`config.mk`:
```
export PLATFORM = ihp-sg13g2
export DESIGN_NAME = execute_muldiv_unit_flat
export DESIGN_NICKNAME = d
export VERILOG_FILES = /design/src/rtl/execute_muldiv_unit_pkg.sv /design/src/rtl/execute_muldiv_unit_if.sv /design/src/rtl/execute_muldiv_unit_datapath.sv /design/src/rtl/execute_muldiv_unit.sv /design/src/flat_wrapper.sv
export SDC_FILE = /design/constraint.sdc
export NUM_CORES = 1
export LEC_CHECK = 0
export BUFFER_PORTS_ARGS = -buffer_cell sg13g2_buf_2
export CORE_UTILIZATION = 55
export CTS_CLUSTER_DIAMETER = 200
export DETAILED_ROUTE_END_ITERATION = 8
export PLACE_DENSITY = 0.73
export REMOVE_ABC_BUFFERS = 1
export SLEW_MARGIN = 30
export SYNTH_ARGS = -nofsm -noshare
export SYNTH_HDL_FRONTEND = slang
export SYNTH_HIERARCHICAL = 1
export SYNTH_SLANG_ARGS = --single-unit
```
`constraint.sdc`:
```
create_clock -name clock -period 4.77 [get_ports clock]
set_clock_uncertainty 0.15 [all_clocks]
set_input_delay 0.2385 -clock clock [delete_from_list [all_inputs] [get_ports clock]]
set_output_delay 0.2385 -clock clock [all_outputs]
set_load 0.02 [all_outputs]
```
`src/rtl/execute_muldiv_unit_pkg.sv`:
```
// rtl/execute_muldiv_unit_pkg.sv - shared encodings and helpers for the RV32M mul/div unit
package execute_muldiv_unit_pkg;

    localparam int XLEN  = 32;
    localparam int CNT_W = $clog2(XLEN);

    typedef enum logic [2:0] {
        OP_MUL    = 3'b000,
        OP_MULH   = 3'b001,
        OP_MULHSU = 3'b010,
        OP_MULHU  = 3'b011,
        OP_DIV    = 3'b100,
        OP_DIVU   = 3'b101,
        OP_REM    = 3'b110,
        OP_REMU   = 3'b111
    } op_e;

    typedef enum logic [1:0] {
        ST_IDLE,
        ST_MUL,
        ST_DIV,
        ST_DONE
    } state_e;

    function automatic logic op_is_div(input op_e op);
        return op[2];
    endfunction

    function automatic logic op_is_rem(input op_e op);
        return (op == OP_REM) || (op == OP_REMU);
    endfunction

    function automatic logic a_is_signed(input op_e op);
        return (op == OP_MUL) || (op == OP_MULH) || (op == OP_MULHSU) ||
               (op == OP_DIV) || (op == OP_REM);
    endfunction

    function automatic logic b_is_signed(input op_e op);
        return (op == OP_MUL) || (op == OP_MULH) || (op == OP_DIV) || (op == OP_REM);
    endfunction

endpackage

```
`src/rtl/execute_muldiv_unit_if.sv`:
```
// rtl/execute_muldiv_unit_if.sv - Execute-stage request/result bundle for the mul/div unit
interface execute_muldiv_unit_if;
    import execute_muldiv_unit_pkg::*;

    logic            clear;
    logic            start;
    logic [2:0]      op;
    logic [XLEN-1:0] src_a;
    logic [XLEN-1:0] src_b;
    logic [4:0]      rd_in;
    logic            busy;
    logic            valid_out;
    logic [XLEN-1:0] result;
    logic [4:0]      rd_out;

    modport master (
        output clear, start, op, src_a, src_b, rd_in,
        input  busy, valid_out, result, rd_out
    );

    modport slave (
        input  clear, start, op, src_a, src_b, rd_in,
        output busy, valid_out, result, rd_out
    );

endinterface

```
`src/rtl/execute_muldiv_unit_datapath.sv`:
```
// rtl/execute_muldiv_unit_datapath.sv - shared shift register, add/subtract step and sign fix-up
module execute_muldiv_unit_datapath
    import execute_muldiv_unit_pkg::*;
(
    input  logic            clock,
    input  logic            reset,
    input  logic            flush,
    input  logic            load,
    input  logic            step,
    input  op_e             op_in,
    input  logic [XLEN-1:0] src_a,
    input  logic [XLEN-1:0] src_b,
    output logic [XLEN-1:0] final_value
);

    op_e               op_q;
    logic              neg_a_q;
    logic              neg_b_q;
    logic [XLEN-1:0]   mcand;
    logic [2*XLEN-1:0] prod;

    logic              neg_a;
    logic              neg_b;
    logic [XLEN-1:0]   mag_a;
    logic [XLEN-1:0]   mag_b;

    assign neg_a = a_is_signed(op_in) & src_a[XLEN-1];
    assign neg_b = b_is_signed(op_in) & src_b[XLEN-1];
    assign mag_a = neg_a ? -src_a : src_a;
    assign mag_b = neg_b ? -src_b : src_b;

    // Multiply and divide share one register: low half holds multiplier / dividend,
    // high half accumulates the product / partial remainder.
    logic [XLEN:0]     mul_sum;
    logic [2*XLEN-1:0] mul_next;
    logic [XLEN:0]     div_trial;
    logic [XLEN:0]     div_diff;
    logic              div_ok;
    logic [2*XLEN-1:0] div_next;
    logic [2*XLEN-1:0] nxt;

    assign mul_sum   = {1'b0, prod[2*XLEN-1:XLEN]} + (prod[0] ? {1'b0, mcand} : '0);
    assign mul_next  = {mul_sum, prod[XLEN-1:1]};
    assign div_trial = prod[2*XLEN-1:XLEN-1];
    assign div_diff  = div_trial - {1'b0, mcand};
    assign div_ok    = ~div_diff[XLEN];
    assign div_next  = {div_ok ? div_diff[XLEN-1:0] : div_trial[XLEN-1:0], prod[XLEN-2:0], div_ok};
    assign nxt       = op_is_div(op_q) ? div_next : mul_next;

    // Final value is taken from the post-step register so the top can latch it on the last iteration.
    logic              neg_res;
    logic [2*XLEN-1:0] prod_fixed;
    logic [XLEN-1:0]   quo_fixed;
    logic [XLEN-1:0]   rem_fixed;

    assign neg_res    = neg_a_q ^ neg_b_q;
    assign prod_fixed = neg_res ? -nxt : nxt;
    assign quo_fixed  = neg_res ? -nxt[XLEN-1:0] : nxt[XLEN-1:0];
    assign rem_fixed  = neg_a_q ? -nxt[2*XLEN-1:XLEN] : nxt[2*XLEN-1:XLEN];

    always_comb begin
        final_value = '0;
        case (op_q)
            OP_MUL:                        final_value = prod_fixed[XLEN-1:0];
            OP_MULH, OP_MULHSU, OP_MULHU:  final_value = prod_fixed[2*XLEN-1:XLEN];
            OP_DIV, OP_DIVU:               final_value = quo_fixed;
            default:                       final_value = rem_fixed;
        endcase
    end

    always_ff @(posedge clock) begin
        if (reset || flush) begin
            op_q    <= OP_MUL;
            neg_a_q <= 1'b0;
            neg_b_q <= 1'b0;
            mcand   <= '0;
            prod    <= '0;
        end else if (load) begin
            op_q    <= op_in;
            neg_a_q <= neg_a;
            neg_b_q <= neg_b;
            mcand   <= mag_b;
            prod    <= {{XLEN{1'b0}}, mag_a};
        end else if (step) begin
            prod    <= nxt;
        end
    end

endmodule

```
`src/rtl/execute_muldiv_unit.sv`:
```
// rtl/execute_muldiv_unit.sv - iterative RV32M multiply/divide unit, FSM and result register
module execute_muldiv_unit
    import execute_muldiv_unit_pkg::*;
(
    input logic                clock,
    input logic                reset,
    execute_muldiv_unit_if.slave bus
);

    state_e           state;
    logic [CNT_W-1:0] cnt;
    logic [4:0]       rd_q;
    op_e              op_in;
    logic             accept;
    logic             last;
    logic             div_zero;
    logic             div_ovf;
    logic             special;
    logic [XLEN-1:0]  special_value;
    logic [XLEN-1:0]  final_value;

    assign op_in  = op_e'(bus.op);
    assign accept = (state == ST_IDLE) && bus.start;
    assign last   = (cnt == CNT_W'(XLEN - 1));

    // Asserted combinationally on the accept cycle so hazard logic stalls without a bubble.
    assign bus.busy = accept || (state == ST_MUL) || (state == ST_DIV);

    assign div_zero = (bus.src_b == '0);
    assign div_ovf  = ((op_in == OP_DIV) || (op_in == OP_REM)) &&
                      (bus.src_a == {1'b1, {(XLEN-1){1'b0}}}) && (bus.src_b == '1);
    assign special  = op_is_div(op_in) && (div_zero || div_ovf);

    always_comb begin
        special_value = '0;
        if (div_zero)
            special_value = op_is_rem(op_in) ? bus.src_a : '1;
        else
            special_value = op_is_rem(op_in) ? '0 : bus.src_a;
    end

    execute_muldiv_unit_datapath u_datapath (
        .clock       (clock),
        .reset       (reset),
        .flush       (bus.clear),
        .load        (accept),
        .step        ((state == ST_MUL) || (state == ST_DIV)),
        .op_in       (op_in),
        .src_a       (bus.src_a),
        .src_b       (bus.src_b),
        .final_value (final_value)
    );

    always_ff @(posedge clock) begin
        if (reset || bus.clear) begin
            state         <= ST_IDLE;
            cnt           <= '0;
            rd_q          <= '0;
            bus.valid_out <= 1'b0;
            bus.result    <= '0;
            bus.rd_out    <= '0;
        end else begin
            bus.valid_out <= 1'b0;
            case (state)
                ST_IDLE: begin
                    if (bus.start) begin
                        cnt  <= '0;
                        rd_q <= bus.rd_in;
                        if (!op_is_div(op_in)) begin
                            state <= ST_MUL;
                        end else if (special) begin
                            state         <= ST_DONE;
                            bus.valid_out <= 1'b1;
                            bus.result    <= special_value;
                            bus.rd_out    <= bus.rd_in;
                        end else begin
                            state <= ST_DIV;
                        end
                    end
                end
                ST_MUL, ST_DIV: begin
                    if (last) begin
                        state         <= ST_DONE;
                        bus.valid_out <= 1'b1;
                        bus.result    <= final_value;
                        bus.rd_out    <= rd_q;
                    end else begin
                        cnt <= cnt + CNT_W'(1);
                    end
                end
                default: state <= ST_IDLE;
            endcase
        end
    end

endmodule
```
`src/flat_wrapper.sv`:
```
// flat-port wrapper written by rule: the top's interface ports become plain ports
module execute_muldiv_unit_flat import execute_muldiv_unit_pkg::*;
  (clock, reset, bus_clear, bus_start, bus_op, bus_src_a, bus_src_b, bus_rd_in, bus_busy, bus_valid_out, bus_result, bus_rd_out);
  execute_muldiv_unit_if bus_i ();
  input logic clock;
  input logic reset;
  input wire logic [$bits(bus_i.clear)-1:0] bus_clear;
  input wire logic [$bits(bus_i.start)-1:0] bus_start;
  input wire logic [$bits(bus_i.op)-1:0] bus_op;
  input wire logic [$bits(bus_i.src_a)-1:0] bus_src_a;
  input wire logic [$bits(bus_i.src_b)-1:0] bus_src_b;
  input wire logic [$bits(bus_i.rd_in)-1:0] bus_rd_in;
  output wire logic [$bits(bus_i.busy)-1:0] bus_busy;
  output wire logic [$bits(bus_i.valid_out)-1:0] bus_valid_out;
  output wire logic [$bits(bus_i.result)-1:0] bus_result;
  output wire logic [$bits(bus_i.rd_out)-1:0] bus_rd_out;
  assign bus_i.clear = bus_clear;
  assign bus_i.start = bus_start;
  assign bus_i.op = bus_op;
  assign bus_i.src_a = bus_src_a;
  assign bus_i.src_b = bus_src_b;
  assign bus_i.rd_in = bus_rd_in;
  assign bus_busy = bus_i.busy;
  assign bus_valid_out = bus_i.valid_out;
  assign bus_result = bus_i.result;
  assign bus_rd_out = bus_i.rd_out;
  execute_muldiv_unit u_core (.clock(clock), .reset(reset), .bus(bus_i));
endmodule
```
`ihp-sg13g2_excerpts/config.mk`:
```
# From ihp-sg13g2/config.mk (excerpt)
# The design's config.mk overrides what is set with ?=.
export DONT_USE_CELLS += \
sg13g2_lgcp_1 \
sg13g2_sighold \
sg13g2_slgcp_1 \
sg13g2_dfrbp_2
export IO_PLACER_V ?= Metal2
export IO_PLACER_H ?= Metal3
export MIN_ROUTING_LAYER    ?= Metal2
export MAX_ROUTING_LAYER    ?= Metal5
```
`ihp-sg13g2_excerpts/tech.lef`:
```
# From ihp-sg13g2/lef/sg13g2_tech.lef (excerpt)
LAYER Metal1
  TYPE ROUTING ;
  DIRECTION HORIZONTAL ;
  PITCH 0.42 ;
  WIDTH 0.16 ;
END Metal1
LAYER Metal2
  TYPE ROUTING ;
  DIRECTION VERTICAL ;
  PITCH 0.48 ;
  WIDTH 0.20 ;
END Metal2
LAYER Metal3
  TYPE ROUTING ;
  DIRECTION HORIZONTAL ;
  PITCH 0.42 ;
  WIDTH 0.20 ;
END Metal3
LAYER Metal4
  TYPE ROUTING ;
  DIRECTION VERTICAL ;
  PITCH 0.48 ;
  WIDTH 0.20 ;
END Metal4
LAYER Metal5
  TYPE ROUTING ;
  DIRECTION HORIZONTAL ;
  PITCH 0.42 ;
  WIDTH 0.20 ;
END Metal5
# From ihp-sg13g2/lef/sg13g2_stdcell.lef (excerpt)
SITE CoreSite
  CLASS CORE ;
  SIZE 0.48 BY 3.78 ;
END CoreSite
```
`ihp-sg13g2_excerpts/setRC.tcl`:
```
# From ihp-sg13g2/setRC.tcl (excerpt)
# kohm/um and pF/um, for estimates until the routed wires are extracted.
set_layer_rc -layer Metal2 -resistance 2.53519E-03 -capacitance 1.69121E-04
set_layer_rc -layer Metal3 -resistance 1.54329E-03 -capacitance 1.82832E-04
set_layer_rc -layer Metal4 -resistance 6.31424E-04 -capacitance 1.66454E-04
set_layer_rc -layer Metal5 -resistance 6.84051E-04 -capacitance 8.57431E-05
set_wire_rc -signal -resistance 2.07259E-03 -capacitance 1.73072E-04
set_wire_rc -clock -resistance 2.48603E-03 -capacitance 1.44812E-04
```
`ihp-sg13g2_excerpts/cells.lib`:
```
/* An excerpt, not the whole library; the values are those that the flow read. It holds, for a
   selection of cell families, the type with the most total area after synthesis of run 1. It also
   covers part of the worst setup path after layout of run 1. Some of that path's arcs have their
   delay table, with only the index points near the path's slews and loads. Where several tables fit
   an arc's edges, the slowest sets its delay; tables that set no delay on this path are left out.
   Everything else is left out. */
/* ihp-sg13g2/lib/sg13g2_stdcell_typ_1p20V_25C.lib */
library (sg13g2_stdcell_typ_1p20V_25C) {
  delay_model : table_lookup;
  capacitive_load_unit (1,pf);
  leakage_power_unit : "1pW";
  time_unit : "1ns";
  voltage_unit : "1V";
  nom_temperature : 25;
  nom_voltage : 1.2;
  operating_conditions (sg13g2_stdcell_typ_1p20V_25C) {
    process : 1;
    temperature : 25;
    voltage : 1.2;
  }
  lu_table_template (TIMING_DELAY_7x7ds1) {
    variable_1 : input_net_transition;
    variable_2 : total_output_net_capacitance;
  }
  cell (sg13g2_a21o_2) {
    area : 14.5152;
    pin (X) {
      direction : "output";
      function : "((A1*A2)+B1)";
      timing () {
        related_pin : "A1";
        timing_sense : positive_unate;
        timing_type : combinational;
        when : "!B1";
        cell_fall (TIMING_DELAY_7x7ds1) {
          index_1 ("0.0186, 0.0966");
          index_2 ("0.001, 0.0468");
          values ( \
            "0.116168, 0.192407", \
            "0.146876, 0.22352" \
          );
        }
      }
    }
    pin (A1) {
      direction : "input";
      capacitance : 0.00289873;
    }
    pin (A2) {
      direction : "input";
      capacitance : 0.00289238;
    }
    pin (B1) {
      direction : "input";
      capacitance : 0.00274853;
    }
  }
  cell (sg13g2_buf_1) {
    area : 7.2576;
    pin (X) {
      direction : "output";
      function : "A";
      timing () {
        related_pin : "A";
        timing_sense : positive_unate;
        timing_type : combinational;
        cell_rise (TIMING_DELAY_7x7ds1) {
          index_1 ("0.0186, 0.0966, 0.174, 0.3294");
          index_2 ("0.001, 0.0234, 0.039");
          values ( \
            "0.0497009, 0.115315, 0.158891", \
            "0.0829743, 0.149228, 0.192875", \
            "0.103788, 0.170779, 0.214343", \
            "0.132908, 0.202704, 0.246186" \
          );
        }
      }
    }
    pin (A) {
      direction : "input";
      capacitance : 0.00226339;
    }
  }
  cell (sg13g2_dfrbpq_1) {
    area : 48.9888;
    cell_leakage_power : 510.516;
    pin (Q) {
      direction : "output";
      function : "IQ";
    }
    pin (CLK) {
      direction : "input";
      capacitance : 0.00276968;
    }
    pin (D) {
      direction : "input";
      capacitance : 0.00141962;
    }
    pin (RESET_B) {
      direction : "input";
      capacitance : 0.00508666;
    }
    ff (IQ,IQN) {
      clear : "RESET_B'";
      clocked_on : "CLK";
      next_state : "D";
    }
  }
  cell (sg13g2_nand2b_1) {
    area : 9.072;
    pin (Y) {
      direction : "output";
      function : "!(!A_N*B)";
      timing () {
        related_pin : "B";
        timing_sense : negative_unate;
        timing_type : combinational;
        cell_fall (TIMING_DELAY_7x7ds1) {
          index_1 ("0.0966, 0.174");
          index_2 ("0.001, 0.0234");
          values ( \
            "0.0611691, 0.167966", \
            "0.0754259, 0.198831" \
          );
        }
      }
    }
    pin (A_N) {
      direction : "input";
      capacitance : 0.00224218;
    }
    pin (B) {
      direction : "input";
      capacitance : 0.00302537;
    }
  }
  cell (sg13g2_nor2_1) {
    area : 7.2576;
    cell_leakage_power : 82.9235;
    pin (Y) {
      direction : "output";
      function : "!(A+B)";
    }
    pin (A) {
      direction : "input";
      capacitance : 0.00304068;
    }
    pin (B) {
      direction : "input";
      capacitance : 0.00291906;
    }
  }
  cell (sg13g2_o21ai_1) {
    area : 9.072;
    cell_leakage_power : 126.64;
    pin (Y) {
      direction : "output";
      function : "!((A1+A2)*B1)";
      timing () {
        related_pin : "B1";
        timing_sense : negative_unate;
        timing_type : combinational;
        when : "(!A1 * A2)";
        cell_fall (TIMING_DELAY_7x7ds1) {
          index_1 ("0.0186, 0.0966, 0.174");
          index_2 ("0.001, 0.0234, 0.039");
          values ( \
            "0.0305325, 0.125421, 0.189685", \
            "0.0513187, 0.164905, 0.230136", \
            "0.0623565, 0.198658, 0.268314" \
          );
        }
      }
    }
    pin (A1) {
      direction : "input";
      capacitance : 0.00337155;
    }
    pin (A2) {
      direction : "input";
      capacitance : 0.0033406;
    }
    pin (B1) {
      direction : "input";
      capacitance : 0.00320963;
    }
  }
  cell (sg13g2_or4_1) {
    area : 14.5152;
    pin (X) {
      direction : "output";
      function : "(A+B+C+D)";
      timing () {
        related_pin : "D";
        timing_sense : positive_unate;
        timing_type : combinational;
        cell_fall (TIMING_DELAY_7x7ds1) {
          index_1 ("0.0186, 0.0966, 0.174");
          index_2 ("0.001, 0.0234, 0.039, 0.0648");
          values ( \
            "0.140717, 0.227439, 0.269335, 0.331066", \
            "0.166576, 0.253652, 0.295168, 0.357419", \
            "0.190548, 0.278023, 0.319844, 0.382225" \
          );
        }
      }
    }
    pin (A) {
      direction : "input";
      capacitance : 0.00258785;
    }
    pin (B) {
      direction : "input";
      capacitance : 0.00249715;
    }
    pin (C) {
      direction : "input";
      capacitance : 0.00246439;
    }
    pin (D) {
      direction : "input";
      capacitance : 0.00238229;
    }
  }
}
```
# The excerpt's cells in the synthesized netlist of run 1
# synth_cell_usage
cell_type	n	area_um2
dfrbpq_1	151	7397.3
nor2_1	349	2532.9
o21ai_1	245	2222.6
buf_1	242	1756.3
nand2b_1	72	653.2
a21o_2	30	435.5
or4_1	13	188.7
other types (36)	1851	20014.3
all cells	2953	35200.9

# Cell delays on the worst setup path of the routed design of run 1
# Extracted parasitics: loads include the wires, and delays are computed at the effective capacitance, not at the whole load.
# layout_launch
path_kind	register to register
launch_clk_at_ns	0.3814
# layout_arcs
cell_type	arc	edge_in_out	wire_delay_in_ns	in_slew_ns	load_cap_pF	cell_delay_ns
dfrbpq_1	CLK to Q	rise to rise	0.0000	0.0272	0.0068	0.1773
buf_1	A to X	rise to rise	0.0000	0.0380	0.0358	0.1580
nand2b_1	B to Y	rise to fall	0.0002	0.1511	0.0227	0.1858
a21o_1	A1 to X	fall to fall	0.0002	0.1534	0.0335	0.2252
a221oi_1	A2 to Y	fall to rise	0.0008	0.1146	0.0109	0.2430
or2_1	A to X	rise to rise	0.0001	0.1984	0.0480	0.2581
a21o_1	A2 to X	rise to rise	0.0018	0.1999	0.0152	0.1941
nand2_1	A to Y	rise to fall	0.0001	0.0760	0.0245	0.1590
a22oi_1	A1 to Y	fall to rise	0.0005	0.1612	0.0333	0.2996
buf_1	A to X	rise to rise	0.0002	0.3222	0.0369	0.2383
buf_1	A to X	rise to rise	0.0011	0.1569	0.0281	0.1789
a21o_1	A1 to X	rise to rise	0.0003	0.1211	0.0062	0.1412
nand3_1	A to Y	rise to fall	0.0000	0.0416	0.0165	0.1479
or4_1	D to X	fall to fall	0.0002	0.1569	0.0183	0.2525
or4_1	D to X	fall to fall	0.0002	0.0944	0.0268	0.2616
buf_1	A to X	fall to fall	0.0005	0.1142	0.0366	0.1762
nor2_2	A to Y	fall to rise	0.0008	0.1192	0.0315	0.1680
nand4_1	C to Y	rise to fall	0.0005	0.1477	0.0054	0.1538
a221oi_1	A2 to Y	fall to rise	0.0000	0.1144	0.0043	0.1831
o21ai_1	B1 to Y	rise to fall	0.0000	0.1231	0.0049	0.0764
a21o_2	A1 to X	fall to fall	0.0000	0.0657	0.0048	0.1412
a221oi_1	C1 to Y	fall to rise	0.0000	0.0338	0.0062	0.1056
nor3_1	B to Y	rise to fall	0.0001	0.1448	0.0041	0.0766
# layout_capture
arrival_time_ns	4.5905
t_required_ns	4.8791
setup_slack_ns	0.2886

==> results.cfg, run 1 <==
[cells_and_area]
final_core_util_pct = 60.1
nNetsFinal = 3271
multi_input_area_sq_mm = 0.0237
syn_to_final_growth_pct = 7.54
insertedDiodeCount = 0
nFillCells = 3591
layout_common_cells = 349 x nor2_1, 280 x nand2_1, 270 x buf_1
final_common_cell = nor2_1
drive_above_1_share_pct = 7.21
seqCellArea_sq_mm = 0.00740

[pwr]
pwr-share-clk_pct = 35.8
p_switching_mw = 1.11
vdd_drop_max_mv = 2.36
power.leakage_nw = 1730
p_comb_share_pct = 21.6
internal_power_mw = 3.09
p_per_area_mw_per_mm2 = 111
p_seq_share_pct = 42.6
power_switching_share_pct = 26.3

[place]
gp_congestion = 0.582
hpwl_microns = 77100
io_buffers = 114
pre_cts_slack_ns = 0.337

[yosys]
synthFlopType = dfrbpq_1
ys_seq_area_share_pct = 21.0
synth_top_area_share_pct = 21.0
postSynthCellCount = 2953
ys_warn_count = 5
synth_top_area_cell = dfrbpq_1
synthDistinctLibCells = 43
ys_seq_elements = 151
yosys-top-cells-area = dfrbpq_1 21%, nor2_1 7.2%, o21ai_1 6.3%
synth_area_sq_mm = 0.0352
avgSynthCellArea_sq_um = 11.9

[worst_setup_path]
path_class = flop to flop
crit_family = simple AND/OR/NAND/NOR gates
start_kind = flop
reg2regPathDepth = 22
reg2reg_slack_ns = 0.29
crit_arrival_ns = 4.59
crit_chain = buf_1, nand2b_1, a21o_1, a221oi_1, or2_1, a21o_1, nand2_1, a22oi_1, buf_1, buf_1, a21o_1, nand3_1, or4_1, or4_1, buf_1, nor2_2, nand4_1, a221oi_1, o21ai_1, a21o_2, a221oi_1, nor3_1
path_max_fanout = 8
end_kind = flop
timing.critical_path.buf_inv = 4
r2r_start = u_core/u_datapath/mcand[5]
r2r-end = u_core/bus.result[29]
slowest_stage = a22oi_1
crit_top_cell = buf_1
max_stage_delay_ns = 0.30
required_ns = 4.88

[grt]
antenna_found_initial = 0
grt_pass1_wl_microns = 142000
grt_usage_pct = 14.6
grt.overflow.total = 0
grt_pass1_vias = 20500
grt_max_degree = 17

[drt]
drc = 0
routed_via_density = 6.94
first_pass_iters = 5
vias = 22200
routed_wl_microns = 94100
drt_iter0_markers = 2257
ant_nets = 0
avgRoutedWirePerCell_microns = 29.4

[status]
violations = fanout limit
status = finished, violations left

[sta]
setup_viol = 0
rsz0062_at_grt = no
slew_viol_final = 0
relSlewSlack_pct = 74.5
drv_fanout = 1
worst_slew_pin_slew_ns = 0.639
finalHoldViolCount = 0
fmax_mhz = 223
fin_crit_sh_pct = 93.9
fin_crit_ns = 4.48
layout_setup_ws_ns = 0.289

[min_path]
hold_depth = 3
holdPathEnd = u_core/u_datapath/mcand[23]
worstHoldStart = bus_src_b[23]
min_path_type = input pin to flop

[clocking]
clk_latency_ns = 0.39
cts_tree = done
clock_path_buffers = 3
clk_pin_slew_ns = 0.03
htreeDepth = 5
cts_buffers = 49
numClockSinks = 151
root_buffer = buf_8

[run]
cap_viol_max_count = 0

[floorplanning]
die_width_microns = 288
tap_cells = 0
dieHeight_microns = 288
dieArea_sq_mm = 0.0829
start_util_pct = 55.9
fp-row-count = 66
coreArea_sq_mm = 0.0630
boundaryPins = 115
## metrics by stage
step	cells	instance area [sq um]	setup TNS (ns)	total power, mW	hold slack (ns)
6_report	3202	37900	0	4.20	0.0271
5_1_grt	3202	37900	0	4.34	0.0145
4_1_cts	3202	37800	0	4.17	0.000504
3_5_place_dp	3107	35700	0	2.66	0.142
3_3_place_gp	3107	35700	0	2.64	0.136
2_1_floorplan	2722	32700	-0.839	2.37	0.127
## power groups by stage
stage | sequential [mW] | clock (mW) | combinational, mW
6_report | 1.79 | 1.50 | 0.909
5_1_grt | 1.79 | 1.57 | 0.984
4_1_cts | 1.79 | 1.50 | 0.883
3_5_place_dp | 1.80 | 0 | 0.859
3_3_place_gp | 1.80 | 0 | 0.840
2_1_floorplan | 1.81 | 0 | 0.563
## registers in the layout, indices dropped and copies added, names as in the netlist
register	count
u_core/u_datapath/mcand	32
u_core/bus.valid_out	1
u_core/u_datapath/neg_b_q	1
u_core/rd_q	5
u_core/u_datapath/prod	64
u_core/u_datapath/neg_a_q	1
u_core/state	2
u_core/bus.result	32
u_core/cnt	5
u_core/bus.rd_out	5
u_core/u_datapath/op_q	3
## synthesized netlist by cell type (all sizes together), types with 28 or more instances
master and count:
or2 44, a221oi 95, nor4 58, nor2 350
o21ai 245, mux2 65, nor3 163, a21o 81
buf 376, nor2b 66, or3 28, nand3 71
xnor2 153, xor2 68, nand4 51, and2 96
dfrbpq 151, nand2b 73, nand2 281, inv 84
a22oi 56, a21oi 220
## kinds of logic (layout without fill, tap and decap cells)
| group | Yosys count | in the layout | synth area share (%) |
|---|---|---|---|
| xor+xnor | 221 | 221 | 9.11 |
| flops | 151 | 151 | 21.0 |
| buf+inv | 464 | 564 | 11.6 |
| simple gates | 1353 | 1353 | 34.2 |
| mux | 65 | 65 | 3.36 |
| compound gates | 697 | 697 | 20.7 |
| other cells | 2 | 151 | 0.0412 |
## layer usage
metal	track usage, %	vias up	wire length [microns]
Metal5	0	-	206
Metal4	1.30	36	9140
Metal3	22.6	1339	40600
Metal2	36.0	10300	44200
Metal1	-	10500	-
## timing repair
action / 4_1_cts / 5_1_grt
setup endpoints to repair: 0 / 3
resized for setup: 0 / 1
hold buffers: 37 / 0
setup buffers: 0 / 0
hold endpoints to repair: 44 / 0
## final cells by class
class | instances | area share, %
Sequential cell | 151 | 19.5
Multi-Input combinational cell | 2336 | 62.7
Clock buffer | 49 | 3.97
Tie cell | 151 | 2.89
Timing Repair Buffer | 422 | 9.53
Inverter | 84 | 1.24
Clock inverter | 9 | 0.129
## how the worst max path moves through the flow
stage | endpoint | cells after the start | startpoint
finish | u_core/bus.result[29] | 22 | u_core/u_datapath/mcand[5]
floorplan | u_core/bus.result[19] | 16 | u_core/u_datapath/op_q[2]
global route | u_core/bus.result[30] | 22 | u_core/u_datapath/mcand[5]
CTS | u_core/bus.result[29] | 22 | u_core/u_datapath/mcand[19]
global placement | u_core/bus.result[29] | 22 | u_core/u_datapath/mcand[19]
detailed placement | u_core/bus.result[29] | 22 | u_core/u_datapath/mcand[19]
## worst register-to-register path: stages, from the launching register on
cell	delay, ns
dfrbpq_1	0.18
buf_1	0.16
nand2b_1	0.19
a21o_1	0.23
a221oi_1	0.24
or2_1	0.26
a21o_1	0.20
nand2_1	0.16
a22oi_1	0.30
buf_1	0.24
buf_1	0.18
a21o_1	0.14
nand3_1	0.15
or4_1	0.25
or4_1	0.26
buf_1	0.18
nor2_2	0.17
nand4_1	0.15
a221oi_1	0.18
o21ai_1	0.08
a21o_2	0.14
a221oi_1	0.11
nor3_1	0.08
No activity file was read; power rests on OpenSTA's default activity.
==> inputs of run 2 (changes only) <==
BUFFER_PORTS_ARGS = -buffer_cell sg13g2_buf_1   (was -buffer_cell sg13g2_buf_2)
CORE_UTILIZATION = 45   (was 55)
PLACE_DENSITY = not set   (was 0.73)
==> run 2 against run 1 <==
Net effect: the run still ends with fanout limit unresolved; global-route usage down 2.4 points; largest cell class unchanged; worst hold slack better by 0.043 ns; die area up 19%.
==> results.cfg, run 2 (synthesis gave the netlist of run 1 again) <==
[status]
status = finished, violations left
violations = fanout limit

[sta]
fin_crit_sh_pct = 92.8
slew_viol_final = 0
rsz0062_at_grt = no
setup_viol = 0
relSlewSlack_pct = 73.9
fin_crit_ns = 4.43
fmax_mhz = 226
finalHoldViolCount = 0
worst_slew_pin_slew_ns = 0.654
drv_fanout = 1

[grt]
grt_pass1_vias = 20400
grt_pass1_wl_microns = 142000
grt_max_degree = 17
grt.overflow.total = 0
antenna_found_initial = 0
grt_usage_pct = 12.2

[drt]
ant_nets = 0
first_pass_iters = 6
routed_wl_microns = 94100
avgRoutedWirePerCell_microns = 29.6
drc = 0
drt_iter0_markers = 1843
vias = 21700
routed_via_density = 6.84

[worst_setup_path]
path_max_fanout = 8
reg2reg_slack_ns = 0.34
reg2regPathDepth = 22
crit_arrival_ns = 4.45
crit_chain = buf_1, nand2b_1, a21o_1, a221oi_1, or2_1, a21oi_2, o21ai_1, a22oi_1, buf_1, and4_1, nor3_1, buf_1, nand3_1, or4_1, buf_1, nor4_2, a21oi_1, mux2_1, nand3_1, a21o_2, a221oi_1, nor3_1
path_class = flop to flop
timing.critical_path.buf_inv = 4
required_ns = 4.79
r2r-end = u_core/bus.result[30]
crit_family = simple AND/OR/NAND/NOR gates
start_kind = flop
crit_top_cell = buf_1
end_kind = flop
slowest_stage = or4_1
max_stage_delay_ns = 0.32
r2r_start = u_core/u_datapath/mcand[5]

[place]
hpwl_microns = 77200
io_buffers = 114
gp_congestion = 0.524

[cells_and_area]
syn_to_final_growth_pct = 7.73
nFillCells = 4732
final_common_cell = buf_1
max_flop_register = u_core/u_datapath/prod
drive_above_1_share_pct = 3.78
largest_reg_flops = 64
insertedDiodeCount = 0
layout_common_cells = 382 x buf_1, 349 x nor2_1, 280 x nand2_1
final_core_util_pct = 49.2
nNetsFinal = 3244
reg_top3 = u_core/u_datapath/prod x64, u_core/bus.result x32, u_core/u_datapath/mcand x32

[min_path]
worstHoldStart = bus_op[1]
hold_depth = 3
holdPathEnd = u_core/u_datapath/op_q[1]
min_path_type = input pin to flop

[pwr]
pwr-share-clk_pct = 43.7
p_seq_share_pct = 37.7
p_comb_share_pct = 18.6
vdd_drop_max_mv = 2.72
p_switching_mw = 1.19
power_switching_share_pct = 24.9
power.leakage_nw = 2600
total_power_mw = 4.76
p_per_area_mw_per_mm2 = 125
internal_power_mw = 3.57

[floorplanning]
dieArea_sq_mm = 0.0990
die_width_microns = 315
fp-row-count = 73
start_util_pct = 45.7
coreArea_sq_mm = 0.0771
dieHeight_microns = 315
boundaryPins = 115
tap_cells = 0

[clocking]
cts_buffers = 49
numClockSinks = 151
clock_path_buffers = 3
cts_tree = done
root_buffer = buf_16
clk_pin_slew_ns = 0.02
htreeDepth = 5
clk_latency_ns = 0.31

[run]
cap_viol_max_count = 0
-- run 2: changes by cell type in the layout (fill, tap and decap cells not counted), sizes merged --
cell / previous run / this run
dlygate4sd3: 37 / 9
buf: 434 / 435
-- run 2: layer usage --
metal / up-vias / share of wire [%] / GRT usage (%) / routed length, microns
Metal2: 10100 / 48 / 29.7 / 45200
Metal1: 10500 / - / - / -
Metal3: 1074 / 45 / 19.5 / 41900
Metal4: 10 / 7.3 / 0.662 / 6920
Metal5: - / 0.068 / 0 / 64
-- run 2: what timing repair did --
item | in CTS | in global routing
setup buffers | 0 | 2
hold buffers | 7 | 2
endpoints found under the hold margin | 10 | 2
endpoints found under the setup margin | 0 | 14
resized for setup | 0 | 1
-- run 2: how the worst max path moves through the flow --
stage | cells after the start | startpoint | endpoint
floorplan | 16 | u_core/u_datapath/op_q[2] | u_core/bus.result[19]
global placement | 22 | u_core/u_datapath/mcand[28] | u_core/bus.result[27]
detailed placement | 22 | u_core/u_datapath/mcand[28] | u_core/bus.result[30]
CTS | 22 | u_core/u_datapath/mcand[28] | u_core/bus.result[30]
global route | 19 | u_core/u_datapath/mcand[1] | u_core/bus.result[30]
finish | 22 | u_core/u_datapath/mcand[5] | u_core/bus.result[30]
-- run 2: worst register-to-register path: cells and delay by family, from the launching register on --
kind | cells | stage delay [ns]
muxes | 1 | 0.15
DFF | 1 | 0.17
AOI/OAI and AO/OA | 8 | 1.49
and+or+nand+nor | 9 | 1.54
buffers and inverters | 4 | 0.78
-- run 2: cell type report --
type	instances	area, sq um	share of cell area (%)
Clock buffer	49	2220	5.86
Clock inverter	9	49.0	0.129
Inverter	84	470	1.24
Multi-Input combinational cell	2336	23700	62.6
Sequential cell	151	7400	19.5
Tie cell	151	1100	2.89
Timing Repair Buffer	395	2960	7.79
-- run 2: power groups by stage --
stage / registers, mW / logic, mW / clock network [mW]
3_5_place_dp: 1.80 / 0.855 / 0
5_1_grt: 1.79 / 0.966 / 2.16
6_report: 1.79 / 0.887 / 2.08
2_1_floorplan: 1.81 / 0.563 / 0
4_1_cts: 1.79 / 0.864 / 2.09
3_3_place_gp: 1.80 / 0.838 / 0
-- run 2: metrics by stage --
step	TNS (ns)	cell area, sq um	hold WS, ns	setup slack, ns	instances
2_1_floorplan	-0.839	32700	0.127	-0.227	2722
3_3_place_gp	0	35500	0.127	0.156	3106
3_5_place_dp	0	35500	0.132	0.115	3106
4_1_cts	0	37900	0.0214	0.0850	3171
5_1_grt	0	37900	0.0132	0.0449	3175
6_report	0	37900	0.0705	0.342	3175
